### config.mk
export PLATFORM = ihp-sg13g2
export DESIGN_NAME = cnn_conv3x3_par
export DESIGN_NICKNAME = d
export VERILOG_FILES = /design/src/rtl/cnn_conv3x3_par.sv
export SDC_FILE = /design/constraint.sdc
export NUM_CORES = 2
export LEC_CHECK = 0
export ABC_AREA = 1
export BUFFER_PORTS_ARGS = -buffer_cell sg13g2_buf_2
export CORE_ASPECT_RATIO = 1.25
export CORE_UTILIZATION = 55
export CTS_CLUSTER_SIZE = 6
export DETAILED_ROUTE_END_ITERATION = 6
export PLACE_DENSITY = 0.84
export SYNTH_ARGS = -nofsm -noshare
export SYNTH_HDL_FRONTEND = slang
export SYNTH_SLANG_ARGS = --single-unit
### constraint.sdc
create_clock -name clk -period 2.8 [get_ports clk]
set_input_delay 0.14 -clock clk [delete_from_list [all_inputs] [get_ports clk]]
set_output_delay 0.14 -clock clk [all_outputs]
set_load 0.01 [all_outputs]
### src/rtl/cnn_conv3x3_par.sv
`default_nettype none
// ============================================================================
// Module   : cnn_conv3x3_par
// Brief    : Streaming LANES-wide 3x3 convolution, zero padded, ReLU + clamp.
//            Optional bias register is enabled by defining CONV_BIAS_EN.
// Revision : 1.0
// ============================================================================
module cnn_conv3x3_par #(
    parameter int DATA_W = 8,
    parameter int LANES  = 2,
    parameter int IMG_W  = 18,
    parameter int IMG_H  = 9,
    parameter int COEF_W = 8,
    parameter int SHIFT  = 4
) (
    input  logic                     clk,
    input  logic                     rst,
    input  logic                     in_valid,
    output logic                     in_ready,
    input  logic                     sof,
    input  logic [LANES*DATA_W-1:0]  x,
    input  logic                     w_load,
    input  logic [3:0]               w_idx,
    input  logic signed [COEF_W-1:0] w_data,
    output logic                     out_valid,
    output logic [LANES*DATA_W-1:0]  y,
    output logic                     eof,
    output logic                     err
);
    localparam int c_BPR   = IMG_W / LANES;
    localparam int c_TOTAL = IMG_W * IMG_H / LANES;
    localparam int c_SR    = 2 * c_BPR + 3;
    localparam int c_PW    = DATA_W + COEF_W + 1;
    localparam int c_SW    = DATA_W + COEF_W + 5;
    localparam int c_RESW  = c_SW + 1;
    localparam int c_AW    = $clog2(c_TOTAL + c_BPR + 4);
    localparam int c_RW    = $clog2(IMG_H + 1);
    localparam int c_CW    = $clog2(c_BPR + 1);
    localparam logic signed [COEF_W-1:0] c_W_ID   = COEF_W'(1 << SHIFT);
    localparam logic signed [c_RESW-1:0] c_PIXMAX = c_RESW'((1 << DATA_W) - 1);

    typedef enum logic [1:0] {
        S_IDLE  = 2'd0,
        S_RUN   = 2'd1,
        S_DRAIN = 2'd2
    } state_t;

    state_t                   r_state, w_state_nxt;
    logic                     r_in_ready, r_out_valid, r_eof, r_err;
    logic [LANES*DATA_W-1:0]  r_y, w_y;
    logic [LANES*DATA_W-1:0]  r_sr [c_SR];
    logic signed [COEF_W-1:0] r_w [9];
    logic [c_AW-1:0]          r_a;
    logic [c_RW-1:0]          r_crow;
    logic [c_CW-1:0]          r_ccol;
    logic                     r_pv, r_peof, w_pv_nxt, w_last, w_accept, w_adv;
    logic [DATA_W-1:0]        w_win [3][LANES+2];
    logic signed [c_PW-1:0]   w_prod [LANES][9];
    logic signed [c_PW-1:0]   r_prod [LANES][9];
    logic signed [c_SW-1:0]   w_acc [LANES];
    logic signed [c_RESW-1:0] w_res [LANES];
`ifdef CONV_BIAS_EN
    logic signed [COEF_W-1:0] r_bias;
`endif

    assign in_ready  = r_in_ready;
    assign out_valid = r_out_valid;
    assign y         = r_y;
    assign eof       = r_eof;
    assign err       = r_err;

    assign w_accept = in_valid && r_in_ready;
    // Datapath advances on accepted beats and free-runs while draining.
    assign w_adv    = (r_state == S_IDLE && w_accept && sof) ||
                      (r_state == S_RUN && w_accept) || (r_state == S_DRAIN);
    // r_a counts advances in the frame; the window centre trails it by a row + 2 beats.
    assign w_pv_nxt = (r_state != S_IDLE) && (r_a >= c_AW'(c_BPR + 2)) &&
                      (r_a < c_AW'(c_TOTAL + c_BPR + 2));
    assign w_last   = (r_crow == c_RW'(IMG_H - 1)) && (r_ccol == c_CW'(c_BPR - 1));

    always_comb begin
        w_state_nxt = r_state;
        case (r_state)
            S_IDLE:  if (w_accept && sof) w_state_nxt = S_RUN;
            S_RUN:   if (w_accept && r_a == c_AW'(c_TOTAL - 1)) w_state_nxt = S_DRAIN;
            S_DRAIN: if (r_a == c_AW'(c_TOTAL + c_BPR + 2)) w_state_nxt = S_IDLE;
            default: w_state_nxt = S_IDLE;
        endcase
    end

    always_ff @(posedge clk or negedge rst) begin
        if (!rst) begin
            r_state    <= S_IDLE;
            r_in_ready <= 1'b0;
            r_err      <= 1'b0;
        end else begin
            r_state    <= w_state_nxt;
            r_in_ready <= (w_state_nxt != S_DRAIN);
            if ((r_state == S_IDLE && w_accept && !sof) || (r_state == S_RUN && w_accept && sof))
                r_err <= 1'b1;
        end
    end

    always_ff @(posedge clk or negedge rst) begin
        if (!rst) begin
            for (int k = 0; k < 9; k++) r_w[k] <= '0;
            r_w[4] <= c_W_ID;
`ifdef CONV_BIAS_EN
            r_bias <= '0;
`endif
        end else if (r_state == S_IDLE && w_load) begin
            if (w_idx < 4'd9) r_w[w_idx] <= w_data;
`ifdef CONV_BIAS_EN
            if (w_idx == 4'd9) r_bias <= w_data;
`endif
        end
    end

    // Window rows from the beat history; r_sr[0] is the newest beat.
    always_comb begin
        for (int i = 0; i < 3; i++) begin
            w_win[i][0] = r_sr[(2-i)*c_BPR+2][LANES*DATA_W-1 -: DATA_W];
            for (int l = 0; l < LANES; l++)
                w_win[i][l+1] = r_sr[(2-i)*c_BPR+1][l*DATA_W +: DATA_W];
            w_win[i][LANES+1] = r_sr[(2-i)*c_BPR][DATA_W-1:0];
            if (r_ccol == '0) w_win[i][0] = '0;
            if (r_ccol == c_CW'(c_BPR - 1)) w_win[i][LANES+1] = '0;
            if ((i == 0 && r_crow == '0) || (i == 2 && r_crow == c_RW'(IMG_H - 1)))
                for (int l = 0; l < LANES + 2; l++) w_win[i][l] = '0;
        end
    end

    always_comb begin
        for (int l = 0; l < LANES; l++)
            for (int i = 0; i < 3; i++)
                for (int j = 0; j < 3; j++)
                    w_prod[l][3*i+j] = c_PW'($signed({1'b0, w_win[i][l+j]})) *
                                       c_PW'(r_w[3*i+j]);
    end

    always_comb begin
        w_y = '0;
        for (int l = 0; l < LANES; l++) begin
            w_acc[l] = '0;
            for (int k = 0; k < 9; k++) w_acc[l] = w_acc[l] + c_SW'(r_prod[l][k]);
            w_res[l] = c_RESW'(w_acc[l] >>> SHIFT);
`ifdef CONV_BIAS_EN
            w_res[l] = w_res[l] + c_RESW'(r_bias);
`endif
            if (w_res[l][c_RESW-1])
                w_y[l*DATA_W +: DATA_W] = '0;
            else if (w_res[l] > c_PIXMAX)
                w_y[l*DATA_W +: DATA_W] = '1;
            else
                w_y[l*DATA_W +: DATA_W] = w_res[l][DATA_W-1:0];
        end
    end

    always_ff @(posedge clk or negedge rst) begin
        if (!rst) begin
            for (int k = 0; k < c_SR; k++) r_sr[k] <= '0;
            for (int l = 0; l < LANES; l++)
                for (int k = 0; k < 9; k++) r_prod[l][k] <= '0;
            r_a         <= '0;
            r_crow      <= '0;
            r_ccol      <= '0;
            r_pv        <= 1'b0;
            r_peof      <= 1'b0;
            r_out_valid <= 1'b0;
            r_eof       <= 1'b0;
            r_y         <= '0;
        end else if (w_adv) begin
            r_sr[0] <= (r_state == S_DRAIN) ? '0 : x;
            for (int k = 1; k < c_SR; k++) r_sr[k] <= r_sr[k-1];
            if (r_state == S_IDLE) begin
                r_a    <= c_AW'(1);
                r_crow <= '0;
                r_ccol <= '0;
                r_pv   <= 1'b0;
                r_peof <= 1'b0;
            end else begin
                r_a    <= r_a + c_AW'(1);
                r_pv   <= w_pv_nxt;
                r_peof <= w_pv_nxt && w_last;
                r_prod <= w_prod;
                if (w_pv_nxt) begin
                    if (r_ccol == c_CW'(c_BPR - 1)) begin
                        r_ccol <= '0;
                        r_crow <= r_crow + c_RW'(1);
                    end else begin
                        r_ccol <= r_ccol + c_CW'(1);
                    end
                end
            end
            r_out_valid <= r_pv;
            r_eof       <= r_pv && r_peof;
            if (r_pv) r_y <= w_y;
        end else begin
            r_out_valid <= 1'b0;
            r_eof       <= 1'b0;
        end
    end
endmodule
`default_nettype wire

==> results.json <==
{
  "status": "finished, violations left",
  "failed_checks": "max-fanout violations, negative setup slack",
  "synth.distinct_cells": 40,
  "cpMostUsedCell": "nand2_2",
  "drc_errors": 0,
  "hold_ws_ns": 0.143,
  "grt_usage": 0.200,
  "drive_gt1_frac": 0.0852,
  "critPathKind": "reg -> reg",
  "cts_buffers": 171,
  "drv_fanout": 1,
  "leakage_nw": 5800,
  "num_io_pins": 53,
  "ir_drop_mv": 43.0,
  "yosysSeqAreaShare": 0.270,
  "path_clk_slew_ns": 0.03,
  "rsz0062_at_grt": "true",
  "setup_tns_ns": -162.24,
  "drtPass1Iterations": 7,
  "finalHoldViolations": 0,
  "timing.fmax_ghz": 0.234,
  "start_kind": "flop",
  "p_total_mw": 60.8,
  "internal-power_mw": 37.6,
  "grt_remaining_overflow": 0,
  "grt_pass1_wl_um": 649000,
  "post-place-ws_ns": -0.692,
  "viasPerCell": 7.06,
  "worst_slack_ns": -1.47,
  "cts_htree_levels": 5,
  "maxCapViolCount": 0,
  "place_area_um2": 157000,
  "period_needed_ns": 4.27,
  "fp.dieW_um": 473,
  "grt_max_degree": 17,
  "nets": 14608,
  "clk_path_buf_depth": 4,
  "wl_per_cell_um": 34.2,
  "power_density_nw_per_um2": 356,
  "fin_cells": 14585,
  "clockPowerShare": 0.226,
  "setup_viol": 276,
  "fin_crit_sh": 1.52,
  "vias": 103042,
  "synth_area_um2": 132000,
  "gp_congestion": 0.568,
  "cp_max_fo": 8,
  "syn-instance-count": 10523,
  "root_buffer": "buf_16",
  "relSlewSlack": 0.750,
  "drtAntennaViolNets": 0,
  "core_um2": 238000,
  "synthToLayoutAreaGrowth_pct": 29.5,
  "finClkSkew_ns": 0.0415,
  "yosys_register_bits": 727,
  "maxSlewViolCount": 0,
  "crit_arrival_ns": 4.55,
  "clock_latency_ns": 0.45,
  "avgSynthCellArea_um2": 12.5,
  "dp_hpwl_um": 288000,
  "antenna_found_initial": 1,
  "layout_common_cells": "3897 x buf_1, 1541 x nand2_1, 1229 x nor2_1",
  "power_switching_mw": 23.2,
  "tap_cells": 0,
  "p_seq_frac": 0.315,
  "die_h_um": 583,
  "cp_slowest_cell": "xnor2_1",
  "final_common_cell": "buf_1",
  "row_count": 144,
  "grt_pass1_vias": 86639,
  "slowest_delay_ns": 0.39,
  "dieArea_um2": 276000,
  "port_buffers": 52,
  "power_frac_comb": 0.458,
  "switching_share": 0.381,
  "hp-class": "in -> reg",
  "start_util": 0.554,
  "cts_tree": "done",
  "final_area_um2": 171000,
  "drtIter0Drc": 14168,
  "crit_required_ns": 3.09,
  "yosys_warnings": 1,
  "end_kind": "flop",
  "cts.sinks": 727,
  "worstMarginPinSlew_ns": 0.627,
  "finalWirelength_um": 499000,
  "utilization": 0.717,
  "syn-num-nets": 10556,
  "dpl.cell_count": 13897
}
Yosys cell counts:
cell	count	area share
a21o_1	169	0.016
a21o_2	5	0.00055
a21oi_1	754	0.052
a21oi_2	24	0.0026
a221oi_1	1	0.00011
a22oi_1	53	0.0044
and2_1	192	0.013
and2_2	2	0.00017
and3_1	2	0.00019
buf_1	317	0.017
buf_16	10	0.0034
buf_2	87	0.0060
buf_4	36	0.0040
buf_8	41	0.0073
dfrbpq_1	727	0.27
inv_1	852	0.035
inv_16	1	0.00026
inv_2	33	0.0018
inv_4	21	0.0017
inv_8	4	0.00055
mux2_1	193	0.027
nand2_1	1637	0.090
nand2_2	123	0.010
nand2b_1	222	0.015
nand2b_2	19	0.0021
nand3_1	261	0.018
nand3b_1	53	0.0051
nand4_1	32	0.0026
nor2_1	1290	0.071
nor2_2	57	0.0047
nor2b_1	413	0.028
nor2b_2	1	0.000096
nor3_1	77	0.0053
nor3_2	20	0.0025
nor4_1	5	0.00041
o21ai_1	591	0.041
or2_1	41	0.0028
or2_2	1	0.000083
xnor2_1	1040	0.11
xor2_1	1116	0.12
logic make-up after synthesis:
kind of cell | count (synthesis) | share of synthesized area
AO/OA/AOI/OAI | 1597 | 0.116
flip-flops | 727 | 0.270
XOR/XNOR | 2156 | 0.237
AND/OR/NAND/NOR | 4448 | 0.272
multiplexers | 193 | 0.0265
buffers and inverters | 1402 | 0.0777
sequential cells by signal (all words and copies together), names as in the netlist, 2 cells and up:
| signal | flops |
|---|---|
| r_prod | 288 |
| r_sr | 328 |
| r_crow | 4 |
| r_a | 7 |
| r_ccol | 4 |
| y | 16 |
| r_w | 72 |
| r_state | 2 |
per-layer routing:
layer / vias to the layer above / track usage / wire, um
Metal2: 45357 / 0.497 / 192000
Metal5: - / 0.000359 / 6910
Metal1: 41721 / - / -
Metal3: 14477 / 0.231 / 155000
Metal4: 1487 / 0.106 / 145000
worst max-delay path: cells and delay by family (launching register included):
| kind | cells | cell delay, ns |
|---|---|---|
| AO/OA/AOI/OAI | 3 | 0.58 |
| AND/OR/NAND/NOR | 23 | 2.02 |
| XOR/XNOR | 3 | 0.71 |
| buffers and inverters | 4 | 0.53 |
| flip-flops | 1 | 0.27 |
final cells by class:
type	count	area (um^2)
diodes	1	5.44
clock buffers	180	8050
clock inverters	2	16.3
fillers	9078	67400
inverters	911	5300
multi-input cells	8394	87200
flip-flops and latches	727	35600
repair buffers	4370	34700
what timing repair did:
item                                    CTS  global route
endpoints found under the setup margin  166           339
endpoints found under the hold margin    19             1
resized for setup                       143           270
setup buffers                           289           281
pin swaps                               208           353
hold buffers                             21             1
worst paths after layout:
kind,startpoint,end,slack [ns],depth (start not counted)
setup / recovery,r_prod[103],y[8],-1.47,33
hold / removal,in_valid,r_state[0],0.14,6
setup reg to reg,r_prod[103],y[8],-1.47,33
hold reg to reg,r_sr[149],r_sr[149],0.29,2
max in group asynchronous,rst,r_w[53],1.47,6
min in group asynchronous,rst,r_ccol[0],0.24,2
power by group through the flow:
stage | combinational, mW | clock [mW] | sequential [mW]
finish | 27.9 | 13.8 | 19.2
floorplan | 15.9 | 0 | 18.3
CTS | 23.9 | 13.2 | 18.9
global placement | 21.1 | 0 | 18.8
global route | 28.7 | 13.9 | 19.3
detailed placement | 22.2 | 0 | 18.9
Power figures use the tool's default switching activity.
